`config.mk`:
```
export PLATFORM = ihp-sg13g2
export DESIGN_NAME = alu_op_sequencer
export DESIGN_NICKNAME = d
export VERILOG_FILES = /design/src/rtl/alu_seq_pkg.sv /design/src/rtl/alu_op_sequencer_btn_conditioner.sv /design/src/rtl/alu_op_sequencer.sv
export SDC_FILE = /design/constraint.sdc
export NUM_CORES = 1
export LEC_CHECK = 0
export BUFFER_PORTS_ARGS = -buffer_cell sg13g2_buf_2
export CAP_MARGIN = 15
export CORE_ASPECT_RATIO = 0.75
export CORE_MARGIN = 20
export CORE_UTILIZATION = 42
export DETAILED_ROUTE_END_ITERATION = 10
export PLACE_DENSITY = 0.78
export SLEW_MARGIN = 20
export SYNTH_ARGS = -nofsm -noshare
export SYNTH_HDL_FRONTEND = slang
export SYNTH_SLANG_ARGS = --single-unit
```
`constraint.sdc`:
```
create_clock -name clk -period 2.2 [get_ports clk]
set_input_delay 0.11 -clock clk [delete_from_list [all_inputs] [get_ports clk]]
set_output_delay 0.11 -clock clk [all_outputs]
set_load 0.005 [all_outputs]
```
`src/rtl/alu_seq_pkg.sv`:
```
// Shared types and defaults for the ALU operand sequencer.
package alu_seq_pkg;

  typedef enum logic [1:0] {
    LOAD_A = 2'b00,
    LOAD_B = 2'b01,
    EXEC   = 2'b10,
    SHOW   = 2'b11
  } seq_state_e;

  localparam int ALU_WIDTH    = 6;
  localparam int DEBOUNCE_DEF = 16;

  // Signed overflow of a WIDTH-bit add/subtract, judged from the operand/result sign bits.
  function automatic logic alu_ovf(input logic a_msb, input logic b_msb,
                                   input logic y_msb, input logic sub);
    return (sub ? (a_msb != b_msb) : (a_msb == b_msb)) && (y_msb != a_msb);
  endfunction

endpackage

```
`src/rtl/alu_op_sequencer_btn_conditioner.sv`:
```
// Load-button conditioner: 2-flop synchronizer, optional debouncer, rising-edge detector.
// Debouncer is built only when ALU_SEQ_DEBOUNCE_EN is defined.
module btn_conditioner
  import alu_seq_pkg::*;
#(
  parameter int DEBOUNCE_CYCLES = DEBOUNCE_DEF
) (
  input  logic clk,
  input  logic rst_n,
  input  logic btn,
  output logic press
);

  logic [1:0] sync;
  logic       lvl;
  logic       lvl_q;

  if (DEBOUNCE_CYCLES < 1) begin : g_bad_db
    $error("btn_conditioner: DEBOUNCE_CYCLES must be >= 1");
  end

  always_ff @(posedge clk) begin
    if (!rst_n) sync <= '0;
    else        sync <= {sync[0], btn};
  end

`ifdef ALU_SEQ_DEBOUNCE_EN
  localparam int CW = $clog2(DEBOUNCE_CYCLES + 1);
  logic          db;
  logic [CW-1:0] db_cnt;

  // Level flips only after DEBOUNCE_CYCLES consecutive disagreeing samples.
  always_ff @(posedge clk) begin
    if (!rst_n) begin
      db     <= 1'b0;
      db_cnt <= '0;
    end else if (sync[1] == db) begin
      db_cnt <= '0;
    end else if (db_cnt == CW'(DEBOUNCE_CYCLES - 1)) begin
      db     <= ~db;
      db_cnt <= '0;
    end else begin
      db_cnt <= db_cnt + CW'(1);
    end
  end

  assign lvl = db;
`else
  assign lvl = sync[1];
`endif

  always_ff @(posedge clk) begin
    if (!rst_n) lvl_q <= 1'b0;
    else        lvl_q <= lvl;
  end

  assign press = lvl & ~lvl_q;

endmodule

```
`src/rtl/alu_op_sequencer.sv`:
```
// Loads A, then B/SEL from switches, drives the external adder and latches Y/Cout + flags.
// Define ALU_SEQ_DEBOUNCE_EN to debounce the load button.
module alu_op_sequencer
  import alu_seq_pkg::*;
#(
  parameter int WIDTH           = ALU_WIDTH,
  parameter int EXEC_CYCLES     = 1,
  parameter int DEBOUNCE_CYCLES = DEBOUNCE_DEF
) (
  input  logic             clk,
  input  logic             rst_n,
  input  logic             btn_load,
  input  logic [WIDTH-1:0] sw_data,
  input  logic             sw_sel,
  output logic [WIDTH-1:0] op_a,
  output logic [WIDTH-1:0] op_b,
  output logic             op_sel,
  input  logic [WIDTH-1:0] alu_y,
  input  logic             alu_cout,
  output logic [WIDTH-1:0] result,
  output logic             flag_c,
  output logic             flag_v,
  output logic             flag_z,
  output logic             flag_n,
  output logic             result_valid,
  output logic [1:0]       state_o
);

  localparam int EW = $clog2(EXEC_CYCLES + 1);

  if (EXEC_CYCLES < 1) begin : g_bad_exec
    $error("alu_op_sequencer: EXEC_CYCLES must be >= 1");
  end

  seq_state_e    state, state_nx;
  logic [EW-1:0] cnt;
  logic          press;
  logic          ld_a, ld_b, cap, clr;

  btn_conditioner #(.DEBOUNCE_CYCLES(DEBOUNCE_CYCLES)) u_btn (
    .clk   (clk),
    .rst_n (rst_n),
    .btn   (btn_load),
    .press (press)
  );

  always_comb begin
    state_nx = state;
    ld_a     = 1'b0;
    ld_b     = 1'b0;
    cap      = 1'b0;
    clr      = 1'b0;
    case (state)
      LOAD_A: if (press) begin ld_a = 1'b1; state_nx = LOAD_B; end
      LOAD_B: if (press) begin ld_b = 1'b1; state_nx = EXEC;   end
      EXEC:   if (cnt == '0) begin cap = 1'b1; state_nx = SHOW; end
      SHOW:   if (press) begin clr = 1'b1; state_nx = LOAD_A; end
      default: state_nx = LOAD_A;
    endcase
  end

  // Counter starts at EXEC_CYCLES so the first EXEC cycle covers operand propagation
  // into the adder, followed by EXEC_CYCLES settle cycles before capture.
  always_ff @(posedge clk) begin
    if (!rst_n) begin
      state        <= LOAD_A;
      cnt          <= '0;
      op_a         <= '0;
      op_b         <= '0;
      op_sel       <= 1'b0;
      result       <= '0;
      flag_c       <= 1'b0;
      flag_v       <= 1'b0;
      flag_z       <= 1'b0;
      flag_n       <= 1'b0;
      result_valid <= 1'b0;
    end else begin
      state <= state_nx;
      if (ld_a) op_a <= sw_data;
      if (ld_b) begin
        op_b   <= sw_data;
        op_sel <= sw_sel;
        cnt    <= EW'(EXEC_CYCLES);
      end else if (state == EXEC && cnt != '0) begin
        cnt <= cnt - EW'(1);
      end
      if (cap) begin
        result       <= alu_y;
        flag_c       <= alu_cout;
        flag_v       <= alu_ovf(op_a[WIDTH-1], op_b[WIDTH-1], alu_y[WIDTH-1], op_sel);
        flag_z       <= ~|alu_y;
        flag_n       <= alu_y[WIDTH-1];
        result_valid <= 1'b1;
      end
      if (clr) result_valid <= 1'b0;
    end
  end

  assign state_o = state;

endmodule

```
`ihp-sg13g2_excerpts/config.mk`:
```
# From ihp-sg13g2/config.mk (excerpt)
# A value set with ?= is a default, which the design's own settings replace.
export DONT_USE_CELLS += \
sg13g2_lgcp_1 \
sg13g2_sighold \
sg13g2_slgcp_1 \
sg13g2_dfrbp_2
export IO_PLACER_V ?= Metal2
export IO_PLACER_H ?= Metal3
export MIN_ROUTING_LAYER    ?= Metal2
export MAX_ROUTING_LAYER    ?= Metal5
```
`ihp-sg13g2_excerpts/tech.lef`:
```
# From ihp-sg13g2/lef/sg13g2_tech.lef (excerpt)
LAYER Metal2
  TYPE ROUTING ;
  DIRECTION VERTICAL ;
  PITCH 0.48 ;
  WIDTH 0.20 ;
END Metal2
LAYER Metal3
  TYPE ROUTING ;
  DIRECTION HORIZONTAL ;
  PITCH 0.42 ;
  WIDTH 0.20 ;
END Metal3
LAYER Metal4
  TYPE ROUTING ;
  DIRECTION VERTICAL ;
  PITCH 0.48 ;
  WIDTH 0.20 ;
END Metal4
LAYER Metal5
  TYPE ROUTING ;
  DIRECTION HORIZONTAL ;
  PITCH 0.42 ;
  WIDTH 0.20 ;
END Metal5
# From ihp-sg13g2/lef/sg13g2_stdcell.lef (excerpt)
SITE CoreSite
  CLASS CORE ;
  SIZE 0.48 BY 3.78 ;
END CoreSite
```
`ihp-sg13g2_excerpts/setRC.tcl`:
```
# From ihp-sg13g2/setRC.tcl (excerpt)
# Resistance in kohm and capacitance in pF, per um of wire. Final timing uses extracted values instead.
set_layer_rc -layer Metal2 -resistance 2.53519E-03 -capacitance 1.69121E-04
set_layer_rc -layer Metal3 -resistance 1.54329E-03 -capacitance 1.82832E-04
set_layer_rc -layer Metal4 -resistance 6.31424E-04 -capacitance 1.66454E-04
set_layer_rc -layer Metal5 -resistance 6.84051E-04 -capacitance 8.57431E-05
set_wire_rc -signal -resistance 2.07259E-03 -capacitance 1.73072E-04
set_wire_rc -clock -resistance 2.48603E-03 -capacitance 1.44812E-04
```
`ihp-sg13g2_excerpts/cells.lib`:
```
/* An excerpt, not the whole library; the values are those that the flow read. It holds, for a
   selection of cell families, the type with the most total area after synthesis of run 1. It also
   covers part of the worst setup path after synthesis of run 1. Some of that path's arcs have their
   delay table, with only the index points near the path's slews and loads. Of an arc's conditions,
   only those that set its delay on the path are kept. Further tables are examples, with their first
   few index points only. Everything else is left out. */
/* ihp-sg13g2/lib/sg13g2_stdcell_typ_1p20V_25C.lib */
library (sg13g2_stdcell_typ_1p20V_25C) {
  delay_model : table_lookup;
  capacitive_load_unit (1,pf);
  leakage_power_unit : "1pW";
  time_unit : "1ns";
  voltage_unit : "1V";
  nom_temperature : 25;
  nom_voltage : 1.2;
  operating_conditions (sg13g2_stdcell_typ_1p20V_25C) {
    process : 1;
    temperature : 25;
    voltage : 1.2;
  }
  power_lut_template (POWER_7x7ds1) {
    variable_1 : input_transition_time;
    variable_2 : total_output_net_capacitance;
  }
  lu_table_template (TIMING_DELAY_7x7ds1) {
    variable_1 : input_net_transition;
    variable_2 : total_output_net_capacitance;
  }
  power_lut_template (passive_POWER_7x1ds1) {
    variable_1 : input_transition_time;
  }
  cell (sg13g2_a21oi_1) {
    area : 9.072;
    cell_leakage_power : 114.477;
    pin (Y) {
      direction : "output";
      function : "!((A1*A2)+B1)";
    }
    pin (A1) {
      direction : "input";
      capacitance : 0.00301392;
    }
    pin (A2) {
      direction : "input";
      capacitance : 0.00304949;
    }
    pin (B1) {
      direction : "input";
      capacitance : 0.00287829;
    }
  }
  cell (sg13g2_and2_1) {
    area : 9.072;
    cell_leakage_power : 137.61;
    pin (X) {
      direction : "output";
      function : "(A*B)";
      timing () {
        related_pin : "B";
        timing_sense : positive_unate;
        timing_type : combinational;
        cell_fall (TIMING_DELAY_7x7ds1) {
          index_1 ("0.0186, 0.0966");
          index_2 ("0.001, 0.0234, 0.039");
          values ( \
            "0.0614448, 0.117965, 0.153018", \
            "0.0973659, 0.155017, 0.190214" \
          );
        }
      }
    }
    pin (A) {
      direction : "input";
      capacitance : 0.00254256;
    }
    pin (B) {
      direction : "input";
      capacitance : 0.00253612;
    }
  }
  cell (sg13g2_buf_1) {
    area : 7.2576;
    cell_leakage_power : 110.317;
    pin (X) {
      direction : "output";
      function : "A";
    }
    pin (A) {
      direction : "input";
      capacitance : 0.00226339;
    }
  }
  cell (sg13g2_dfrbpq_1) {
    area : 48.9888;
    cell_leakage_power : 510.516;
    pin (Q) {
      direction : "output";
      function : "IQ";
      timing () {
        related_pin : "CLK";
        timing_sense : non_unate;
        timing_type : rising_edge;
        cell_rise (TIMING_DELAY_7x7ds1) {
          index_1 ("0.0186, 0.0966, 0.174");
          index_2 ("0.001, 0.0234, 0.039");
          values ( \
            "0.156312, 0.221556, 0.264872", \
            "0.193883, 0.259702, 0.303134", \
            "0.219552, 0.28525, 0.328671" \
          );
        }
      }
    }
    pin (CLK) {
      direction : "input";
      capacitance : 0.00276968;
      internal_power () {
        rise_power (passive_POWER_7x1ds1) {
          index_1 ("0.0186, 0.0966, 0.174");
          values ( \
            "0.0110468, 0.0106605, 0.0106869" \
          );
        }
      }
    }
    pin (D) {
      direction : "input";
      capacitance : 0.00141962;
    }
    pin (RESET_B) {
      direction : "input";
      capacitance : 0.00508666;
    }
    ff (IQ,IQN) {
      clear : "RESET_B'";
      clocked_on : "CLK";
      next_state : "D";
    }
  }
  cell (sg13g2_mux2_1) {
    area : 18.144;
    cell_leakage_power : 246.339;
    pin (X) {
      direction : "output";
      function : "(!S*A0)+(S*A1)";
      timing () {
        related_pin : "S";
        timing_sense : negative_unate;
        timing_type : combinational;
        when : "(A0 * !A1)";
        cell_fall (TIMING_DELAY_7x7ds1) {
          index_1 ("0.0966, 0.174, 0.3294");
          index_2 ("0.001, 0.0234, 0.039");
          values ( \
            "0.171992, 0.237997, 0.274246", \
            "0.193266, 0.259153, 0.295551", \
            "0.223782, 0.289763, 0.326061" \
          );
        }
      }
      internal_power () {
        related_pin : "S";
        rise_power (POWER_7x7ds1) {
          index_1 ("0.0186, 0.0966, 0.174");
          index_2 ("0.001, 0.0234, 0.039");
          values ( \
            "0.00907677, 0.00945737, 0.00948487", \
            "0.00898543, 0.00934673, 0.00940513", \
            "0.00895423, 0.00924473, 0.00930633" \
          );
        }
      }
    }
    pin (A0) {
      direction : "input";
      capacitance : 0.00278055;
    }
    pin (A1) {
      direction : "input";
      capacitance : 0.00288461;
    }
    pin (S) {
      direction : "input";
      capacitance : 0.00505031;
    }
  }
  cell (sg13g2_nand3b_1) {
    area : 12.7008;
    pin (Y) {
      direction : "output";
      function : "!(!A_N*B*C)";
      timing () {
        related_pin : "C";
        timing_sense : negative_unate;
        timing_type : combinational;
        cell_fall (TIMING_DELAY_7x7ds1) {
          index_1 ("0.0966, 0.174");
          index_2 ("0.001, 0.0234, 0.039");
          values ( \
            "0.0852217, 0.226951, 0.320666", \
            "0.10193, 0.253028, 0.347963" \
          );
        }
      }
    }
    pin (A_N) {
      direction : "input";
      capacitance : 0.00222256;
    }
    pin (B) {
      direction : "input";
      capacitance : 0.00297309;
    }
    pin (C) {
      direction : "input";
      capacitance : 0.00298984;
    }
  }
  cell (sg13g2_nor2_2) {
    area : 10.8864;
    pin (Y) {
      direction : "output";
      function : "!(A+B)";
      timing () {
        related_pin : "B";
        timing_sense : negative_unate;
        timing_type : combinational;
        cell_rise (TIMING_DELAY_7x7ds1) {
          index_1 ("0.0966, 0.174");
          index_2 ("0.0234, 0.039");
          values ( \
            "0.133242, 0.179925", \
            "0.161613, 0.212425" \
          );
        }
      }
    }
    pin (A) {
      direction : "input";
      capacitance : 0.00580332;
    }
    pin (B) {
      direction : "input";
      capacitance : 0.00560432;
    }
  }
}
```
# The excerpt's cells in the synthesized netlist of run 1

Instances and area:

| library cell     | count | area (sq um) |
|---|---|---|
| dfrbpq_1         | 29    | 1420.7 |
| mux2_1           | 21    | 381.0 |
| and2_1           | 27    | 244.9 |
| buf_1            | 4     | 29.0 |
| a21oi_1          | 3     | 27.2 |
| nand3b_1         | 1     | 12.7 |
| nor2_2           | 1     | 10.9 |
| other types (14) | 21    | 214.1 |
| total            | 107   | 2340.5 |

# Cell delays on the worst setup path before layout of run 1

Ideal clock, no wire load.

Path kind: register to register
Launch clock arrival: 0.0000 ns

Arcs:

| library cell | pins   | edges      | slew at the input (ns) | fanout | output load (pF) | arc delay (ns) | output arrival (ns) |
|---|---|---|---|---|---|---|---|
| dfrbpq_1     | CLK->Q | rise->rise | 0.0000                 | 6      | 0.0221           | 0.2088         | 0.2088 |
| nand3b_1     | C->Y   | rise->fall | 0.0983                 | 2      | 0.0105           | 0.1459         | 0.3547 |
| nor2_2       | B->Y   | fall->rise | 0.1158                 | 8      | 0.0386           | 0.1868         | 0.5416 |
| mux2_1       | S->X   | rise->fall | 0.1812                 | 1      | 0.0025           | 0.1990         | 0.7406 |
| and2_1       | B->X   | fall->fall | 0.0343                 | 1      | 0.0014           | 0.0698         | 0.8104 |

Data arrival time: 0.8104 ns
Data required time: 2.0829 ns
Path slack: 1.2725 ns

==> results of run 1 <==
registers in the layout, summed over array words and instances (netlist names):
name	count
flag_c	1
op_b	6
flag_z	1
op_a	6
op_sel	1
state_o	2
result_valid	1
result	6
cnt	1
u_btn.sync	2
u_btn.lvl_q	1
flag_v	1
report_power, final:
| part | internal, mW | total, mW | switching, mW |
|---|---|---|---|
| clock | 0.153 | 0.274 | 0.121 |
| combinational | 0.0269 | 0.0510 | 0.0241 |
| sequential | 0.727 | 0.732 | 0.00514 |
| total | 0.907 | 1.06 | 0.150 |
worst min path at each step:
stage	startpoint	endpoint	slack, ns	cells past startpoint
finish	btn_load	u_btn.sync[0]	0.06	2
CTS	btn_load	u_btn.sync[0]	0.05	2
detailed placement	u_btn.sync[0]	u_btn.sync[1]	0.26	1
floorplan	btn_load	u_btn.sync[0]	0.20	1
global route	btn_load	u_btn.sync[0]	0.04	2
global placement	u_btn.sync[0]	u_btn.sync[1]	0.25	1
metrics by stage:
| step | setup slack, ns | cells |
|---|---|---|
| after global routing | 0.915 | 189 |
| after CTS | 1.03 | 189 |
| after global placement | 1.09 | 177 |
| final | 1.03 | 189 |
| after detailed placement | 1.05 | 177 |
| after floorplan | 1.27 | 135 |
cells by family (layout without fill, tap and decap cells):
kind of cell | Yosys count | after routing | share of synthesized area, %
AND/OR/NAND/NOR | 40 | 40 | 16.4
flip-flops | 29 | 29 | 60.7
multiplexers | 21 | 21 | 16.3
AO/OA/AOI/OAI | 7 | 7 | 2.79
buffers and inverters | 7 | 61 | 2.33
XOR/XNOR | 2 | 2 | 1.24
other | 1 | 29 | 0.310
layout make-up:
cell class                 count  area [um2]  share of cell area, %
sequential                    29        1420                   46.4
multi-input combinational     70         858                   28.0
timing repair buffer          47         417                   13.6
tie                           29         210                   6.87
clock buffer                   9         131                   4.26
clock inverter                 3        16.3                  0.533
inverter                       2        10.9                  0.355
Yosys cell counts, drive strengths merged:
master | n | share of area (%)
a22oi | 1 | 0.46
nor3 | 3 | 1.5
tiehi | 1 | 0.31
nor2b | 3 | 1.2
or4 | 1 | 0.62
buf | 5 | 1.9
nand2b | 2 | 1.0
xor2 | 1 | 0.62
mux2 | 21 | 16
nor2 | 3 | 1.1
nand3b | 1 | 0.54
and2 | 27 | 10
a21oi | 3 | 1.2
inv | 2 | 0.47
xnor2 | 1 | 0.62
o21ai | 3 | 1.2
dfrbpq | 29 | 61
metal layers:
layer / wire length (um) / up-vias / global-route usage [%]
Metal5: 0 / - / 0
Metal4: 33 / 0 / 0
Metal2: 2550 / 377 / 12.8
Metal3: 1620 / 6 / 6.97
Metal1: - / 513 / -
==> qor.txt, run 1 <==
GRT Total Usage: 4.74%
fraction of layout cells with a size suffix above 1: 28.6%
crit path from: state_o[1]
maxcap violations: 0
DR WL/cell: 22.3 um
Placed Area: 2920 um2
Die Area: 13200 um2
maximum root-to-sink buffer count: 2
clock latency on the worst-skew pair: 0.21 ns
min Tclk post-route: 1.17 ns
Die Y: 105 um
Routed WL: 4210 um
Critical path buffers and inverters: 1
gate count of the mapped netlist: 107
sum of negative setup slack: 0 ns
startpoint of the worst register-to-register path: state_o[1]
flop and latch count out of synthesis: 29
initial DRC count: 35
max-fanout violation count: 0
Period Utilization, post-route: 53.3%
Mean Syn Cell Area: 21.9 um2
worst-case vdd ir drop: 2.74 mV
commonest cells after routing, fill and taps aside: buf_2, dfrbpq_1, tiehi
vias in the first global route: 986
crit path to: result[1]
Routed Antenna Nets: 0
delay-heaviest family, CP: simple AND/OR/NAND/NOR gates
worst slew pin tran: 0.354 ns
Initial Utilization: 45.0%
Synth Warn #: 1
crit path cell chain: nand2b_1, nor2_1, buf_1, mux2_1, and2_1
Fill cells: 304
outcome: completed
RD Place Congestion: 0.510
unrepaired setup endpoints after global routing: no
GR Overflow Total: 0
CTS Sinks: 29
min-delay worst type: input port to flop
Post-Layout Inst Area: 3060 um2
Layout area overhead: 30.9%
register area share after synthesis: 60.7%
Final Util: 59.0%
first-pass GRT wire length: 6540 um
Tapcells: 0
R2R cell count: 5
total number of vias: 896
Largest stage delay, worst path: 0.26 ns
post-synth cell types: 21
startpoint types: flop
CP Class: flop to flop
ant diodes: 0
commonest non-fill, non-tap cell in the layout: buf_2
initial antenna violation count: 0
power per cell area: 345 nW/um2
critical path depth: 5
PostCTS Resize Cnt: 0
# DRC: 0
H-tree depth: 3
Die X: 126 um
largest net degree at the start of global routing: 9
Hold Slack: 0.0564 ns
max_slew headroom: 85.9%
hold_buf cts: 0
Post-CTS Setup Inserts: 0
setup violators final: 0
Nets: 205
crit end category: flop
Core ar.: 5200 um2
Critical Path RT: 2.30 ns
CTS tree: done
Top-Level Pins: 43
1st-pass router iterations: 4
hpwl dp: 3430 um
FP Rows: 16
WP data arrival: 1.27 ns
clk root buf: buf_4
Crit-path slowest cell: dfrbpq_1
max-slew violations: 0
number of buffers created by CTS: 9
Final Hold Fails: 0
IO Port Bufs: 42
FF-to-FF End: result[1]
worst reg-to-reg setup slack: 1.03 ns
Via-to-Cell Ratio: 4.74
Fmax: 0.853 GHz
Max FO, Critical Path: 8
total power: 1.06 mW
Worst-path clk slew: 0.04 ns
Clock Skew: 0.00370 ns
Mapped Area: 2340 um2
Pleak: 143 nW
No activity file was read; power rests on OpenSTA's default activity.
==> inputs of run 2 (changes only) <==
--- a/config.mk
+++ b/config.mk
@@ -5,13 +5,14 @@
 export SDC_FILE = /design/constraint.sdc
 export NUM_CORES = 1
 export LEC_CHECK = 0
+export ABC_AREA = 1
 export BUFFER_PORTS_ARGS = -buffer_cell sg13g2_buf_2
 export CAP_MARGIN = 15
 export CORE_ASPECT_RATIO = 0.75
 export CORE_MARGIN = 20
 export CORE_UTILIZATION = 42
 export DETAILED_ROUTE_END_ITERATION = 10
-export PLACE_DENSITY = 0.78
+export PLACE_DENSITY = 0.81
 export SLEW_MARGIN = 20
 export SYNTH_ARGS = -nofsm -noshare
 export SYNTH_HDL_FRONTEND = slang
==> constraint.sdc (replaced) <==
create_clock -name clk -period 1 [get_ports clk]
set_input_delay 0.05 -clock clk [delete_from_list [all_inputs] [get_ports clk]]
set_output_delay 0.05 -clock clk [all_outputs]
set_load 0.005 [all_outputs]
==> run 2 against run 1 <==
- clock power grew 120%
- sequential power rose by 120%
- area after synthesis shrank 0.54%
- critical path type unchanged
- critical endpoint is now result[3]
==> qor.txt, run 2 <==
outcome: completed
# DRC: 0 (unchanged)
total power: 2.35 mW (+120%)
worst slew pin tran: 0.159 ns (-0.195 ns)
top-count cell post-synth: dfrbpq_1
max-fanout violation count: 0 (unchanged)
post-synth cell types: 19 (-9.5%)
Routed WL: 4350 um (+3.4%)
clock latency on the worst-skew pair: 0.21 ns (about the same)
top cells by area, synth: dfrbpq_1, a21oi_1, o21ai_1
startpoint types: flop
CP Class: flop to flop
hpwl dp: 3510 um (+2.3%)
ant diodes: 0 (unchanged)
GR Overflow Total: 0 (unchanged)
H-tree depth: 3 (unchanged)
Mapped Area: 2330 um2 (-0.54%)
Placed Area: 2900 um2 (-0.50%)
IO Port Bufs: 42 (unchanged)
min Tclk post-route: 0.877 ns (-0.295 ns)
top cells by count, synth: dfrbpq_1, a21oi_1, inv_1
number of buffers created by CTS: 9 (unchanged)
Max FO, Critical Path: 8 (unchanged)
Synth Warn #: 1 (unchanged)
Yosys top cell by area: dfrbpq_1
sum of negative setup slack: 0 ns (unchanged)
Synth top area share: 61.0% (+0.33 points)
Regs by FF count: op_a x6, op_b x6, result x6
maximum root-to-sink buffer count: 2 (unchanged)
Die X: 126 um (-0.19%)
Post-CTS Setup Inserts: 0 (unchanged)
GRT Total Usage: 4.85% (+0.10 points)
fraction of layout cells with a size suffix above 1: 25.9% (-2.7 points)
power per cell area: 754 nW/um2 (+120%)
WP data arrival: 0.97 ns (-0.30 ns)
total number of vias: 1039 (+16%)
worst-case vdd ir drop: 5.23 mV (+91%)
RD Place Congestion: 0.513 (+0.69%)
Clock Skew: 0.00471 ns (+0.00101 ns)
initial antenna violation count: 0 (unchanged)
Critical Path RT: 1.10 ns (-1.20 ns)
initial DRC count: 42 (+20%)
min-delay worst type: input port to flop
Die Area: 13200 um2 (-0.35%)
gate count of the mapped netlist: 139 (+30%)
largest net degree at the start of global routing: 9 (unchanged)
first-pass GRT wire length: 6880 um (+5.2%)
CTS tree: done
Tapcells: 0 (unchanged)
Post-synth top flop: dfrbpq_1
commonest cells after routing, fill and taps aside: buf_2, inv_1, dfrbpq_1, tiehi, a21oi_1
maxcap violations: 0 (unchanged)
unrepaired setup endpoints after global routing: no
Mean Syn Cell Area: 16.7 um2 (-23%)
Routed Antenna Nets: 0 (unchanged)
Core ar.: 5170 um2 (-0.56%)
Period Utilization, post-route: 87.7% (+34 points)
max-slew violations: 0 (unchanged)
1st-pass router iterations: 4 (unchanged)
CTS Sinks: 29 (unchanged)
crit end category: flop
setup violators final: 0 (unchanged)
Fmax: 1.14 GHz (+34%)
vias in the first global route: 1150 (+17%)
Layout area overhead: 33.9%
DR WL/cell: 19.1 um (-14%)
flop and latch count out of synthesis: 29 (unchanged)
Final Hold Fails: 0 (unchanged)
clk root buf: buf_4
Nets: 244 (+19%)
Post-Layout Inst Area: 3120 um2 (+1.7%)
Die Y: 104 um (-0.17%)
commonest non-fill, non-tap cell in the layout: buf_2
FP Rows: 16 (unchanged)
Via-to-Cell Ratio: 4.56 (-3.9%)
register area share after synthesis: 61.0% (+0.33 points)
Worst-path clk slew: 0.04 ns (about the same)
Pleak: 141 nW (-1.7%)
Top-Level Pins: 43 (unchanged)
max_slew headroom: 93.7% (+7.8 points)
Initial Utilization: 45.0% (about the same)
## run 2: cell types whose count changed in the layout (fill, tap and decap cells not counted), sizes merged, moves of 2 or more
cell         delta
nor2b           -3
buf             +6
nand2b          -2
nand2          +12
and2           -27
mux2           -21
a21oi          +23
inv            +27
nand3           +3
dlygate4sd3     +4
o21ai          +18
nor3            -3
nor2            +4
## run 2: through the flow
step / hold WS, ns / utilization, % / std cells / setup WS [ns]
2_1_floorplan: 0.133 / - / 167 / 0.210
3_3_place_gp: 0.205 / 56.2 / 212 / 0.145
6_report: 0.0143 / 60.3 / 228 / 0.123
4_1_cts: 0.00260 / 60.0 / 227 / 0.0929
3_5_place_dp: 0.205 / 56.2 / 212 / 0.105
5_1_grt: 0.0154 / 60.3 / 228 / 0.0312
## run 2: repair_timing
action | CTS | global route
endpoints found under the setup margin | 0 | 3
hold buffers | 3 | 1
gates resized for setup | 0 | 1
endpoints found under the hold margin | 3 | 1
## run 2: cell type report
class,instances,area [um2]
tie cells,29,210
fillers,295,2050
repair buffers,57,530
inverters,29,167
multi-input cells,72,642
clock inverters,3,16.3
clock buffers,9,131
flip-flops and latches,29,1420
## run 2: cell families after synthesis
family                    after synthesis  synth area share, %
DFF                                    29                 61.0
buffers and inverters                  37                 11.1
and+or+nand+nor                        23                 8.03
other                                   1                0.312
AOI/OAI and AO/OA                      47                 18.3
xor gates and xnor gates                2                 1.25
## run 2: path summary, 6_finish.rpt
kind / from / cells past startpoint / slack (ns) / end
worst min-delay path: alu_y[0] / 3 / 0.01 / result[0]
worst max register to register: state_o[0] / 7 / 0.12 / result[3]
worst min register to register: u_btn.sync[0] / 2 / 0.27 / u_btn.sync[1]
worst max-delay path: state_o[0] / 7 / 0.12 / result[3]
## run 2: layer usage
| layer | share of wire [%] | wire [um] | global-route usage [%] | vias to the layer above |
|---|---|---|---|---|
| Metal5 | 0 | 0 | 0 | - |
| Metal4 | 0.85 | 37 | 0 | 0 |
| Metal3 | 44 | 1910 | 8.09 | 6 |
| Metal2 | 55 | 2400 | 11.8 | 420 |
| Metal1 | - | - | - | 613 |
## run 2: power by group
| part | switching, mW | internal, mW |
|---|---|---|
| Clock | 0.274 | 0.337 |
| Combinational | 0.0675 | 0.0560 |
| Sequential | 0.0102 | 1.60 |
| Total | 0.352 | 2.00 |
## run 2: critical path, stage by stage, from the launching register on
cell and delay [ns]:
dfrbpq_1 0.20, inv_2 0.05, nand2_2 0.05, nor2_2 0.06, buf_1 0.17, inv_2 0.09, o21ai_1 0.09, a21oi_1 0.04
==> inputs of run 3 (changes only) <==
--- a/config.mk
+++ b/config.mk
@@ -5,13 +5,14 @@
 export SDC_FILE = /design/constraint.sdc
 export NUM_CORES = 1
 export LEC_CHECK = 0
-export ABC_AREA = 1
+export ABC_AREA = 0
 export BUFFER_PORTS_ARGS = -buffer_cell sg13g2_buf_2
 export CAP_MARGIN = 15
 export CORE_ASPECT_RATIO = 0.75
 export CORE_MARGIN = 20
 export CORE_UTILIZATION = 42
 export DETAILED_ROUTE_END_ITERATION = 10
+export GPL_ROUTABILITY_DRIVEN = 1
 export PLACE_DENSITY = 0.81
 export SLEW_MARGIN = 20
 export SYNTH_ARGS = -nofsm -noshare
==> run 3 against run 2 <==
- register-to-register slack worse by 0.06 ns
- critical path depth shrank 2
- sequential share of layout area shrank 0.55 points
- design area up 1.2%
- clock power decreased by 2%
- combinational power about the same
- hold slack gained 0.025 ns
- highest routed layer unchanged
- routed wire length increased by 1.8%
- critical endpoint is now op_b[3]
- total power decreased by 0.63%
- first-iteration DRC count is 14% lower
- worst setup slack got worse by 0.059 ns
- largest cell class unchanged
- cell count is 15% lower
==> qor.txt, run 3 (same netlist as run 1, synthesis figures left out) <==
Fill cells: 263 (-11%)
GRT Metal4 Usage: 0% (unchanged)
final worst-path setup slack: 0.0638 ns (-0.0590 ns)
Top-Level Pins: 43 (unchanged)
first-pass GRT wire length: 6740 um (-2.1%)
Fmax: 1.07 GHz (-6.3%)
Nets: 210 (-14%)
H-tree depth: 3 (unchanged)
sum of negative setup slack: 0 ns (unchanged)
outcome: completed
FP Rows: 16 (unchanged)
IO Port Bufs: 42 (unchanged)
CP Class: flop to flop
hpwl dp: 3620 um (+3.1%)
clk root buf: buf_4
commonest cells after routing, fill and taps aside: buf_2, dfrbpq_1, tiehi
vias in the first global route: 1012 (-12%)
CTS Sinks: 29 (unchanged)
max-slew violations: 0 (unchanged)
initial antenna violation count: 0 (unchanged)
RD Place Congestion: 0.502 (-2.2%)
1st-pass router iterations: 4 (unchanged)
Die Area: 13200 um2 (+0.35%)
# DRC: 0 (unchanged)
Metal2 Use GR: 13.9% (+2.1 points)
Tapcells: 0 (unchanged)
CTS tree: done
Initial Utilization: 45.0% (about the same)
Layout area overhead: 34.8%
Critical Path RT: 1.10 ns (about the same)
maxcap violations: 0 (unchanged)
Max FO, Critical Path: 7 (-1)
Pleak: 148 nW (+5.6%)
clock latency on the worst-skew pair: 0.21 ns (about the same)
Via-to-Cell Ratio: 4.75 (+4.2%)
Clock Skew: 0.00418 ns (-0.000527 ns)
GRT busiest layer: Metal2
Final Hold Fails: 0 (unchanged)
number of buffers created by CTS: 9 (unchanged)
largest net degree at the start of global routing: 9 (unchanged)
power per cell area: 740 nW/um2 (-1.8%)
DR WL/cell: 22.8 um (+20%)
Setup WS pre-CTS: -0.00223 ns (-0.107 ns)
max-fanout violation count: 0 (unchanged)
Worst-path clk slew: 0.04 ns (about the same)
startpoint types: flop
Routed WL: 4430 um (+1.8%)
Hold Slack: 0.0391 ns (+0.0248 ns)
multi-input logic area: 862 um2 (+34%)
total number of vias: 921 (-11%)
crit end category: flop
setup violators final: 0 (unchanged)
register area: 1420 um2 (unchanged)
max_slew headroom: 94.4% (+0.75 points)
Metal3 Use GR: 6.65% (-1.4 points)
unrepaired setup endpoints after global routing: no
fraction of layout cells with a size suffix above 1: 30.4% (+4.5 points)
Core ar.: 5200 um2 (+0.56%)
min Tclk post-route: 0.936 ns (+0.0590 ns)
GRT Total Usage: 4.88% (+0.038 points)
ant diodes: 0 (unchanged)
WP data arrival: 1.03 ns (+0.06 ns)
Routed Antenna Nets: 0 (unchanged)
maximum root-to-sink buffer count: 2 (unchanged)
Period Utilization, post-route: 93.6% (+5.9 points)
Post-CTS Setup Inserts: 0 (unchanged)
worst slew pin tran: 0.140 ns (-0.0188 ns)
Die Y: 105 um (+0.17%)
commonest non-fill, non-tap cell in the layout: buf_2
initial DRC count: 36 (-14%)
worst-case vdd ir drop: 4.21 mV (-20%)
GR Overflow Total: 0 (unchanged)
Final Util: 60.7% (+0.40 points)
Regs by FF count: op_a x6, op_b x6, result x6
Die X: 126 um (+0.19%)
min-delay worst type: input port to flop
run 3: cell types whose count changed in the layout (fill, tap and decap cells not counted), moves of 3 or more:
| cell | delta |
|---|---|
| buf_1 | -4 |
| a21oi_1 | -23 |
| mux2_1 | +21 |
| inv_1 | -24 |
| nand3_1 | -3 |
| nor2b_1 | +3 |
| dlygate4sd3_1 | -3 |
| nand2_1 | -11 |
| nor2_1 | -4 |
| and2_1 | +27 |
| o21ai_1 | -18 |
run 3: layout make-up:
type                    count  area share, %
flip-flops and latches     29           45.0
multi-input cells          70           27.3
repair buffers             52           16.0
tie cells                  29           6.67
clock buffers               9           4.14
clock inverters             3          0.518
inverters                   2          0.345
run 3: report_power, final:
group          switching [mW]  total (mW)  internal, mW
logic                  0.0583       0.124        0.0660
clock network           0.264       0.601         0.337
registers             0.00917        1.61          1.60
run 3: through the flow:
step,std cells,power (mW),area [um2]
final,194,2.33,3160
after global routing,194,2.41,3160
after CTS,194,2.35,3160
after detailed placement,181,1.75,2990
after global placement,181,1.74,2990
after floorplan,135,1.69,2540
run 3: layer usage:
metal	vias to the layer above	wire length, um
Metal3	14	1670
Metal2	386	2690
Metal4	0	70
Metal1	521	-
Metal5	-	0
run 3: final timing paths:
check / startpoint / to / slack, ns / depth (start not counted)
worst max-delay path: u_btn.sync[1] / op_b[3] / 0.06 / 5
worst min-delay path: rst_n / op_a[1] / 0.04 / 2
worst max register to register: u_btn.sync[1] / op_b[3] / 0.06 / 5
worst min register to register: u_btn.sync[0] / u_btn.sync[1] / 0.27 / 1
run 3: timing repair:
| item | CTS | global route |
|---|---|---|
| hold endpoints to repair | 1 | 0 |
| setup endpoints to repair | 1 | 0 |
| hold buffers | 1 | 0 |
| gates resized for setup | 1 | 0 |
run 3: critical path, cell delays in order (launching register included):
cell and delay, ns:
dfrbpq_1 0.21, nand3b_1 0.15, nor2_2 0.11, buf_8 0.11, mux2_1 0.16, and2_1 0.08
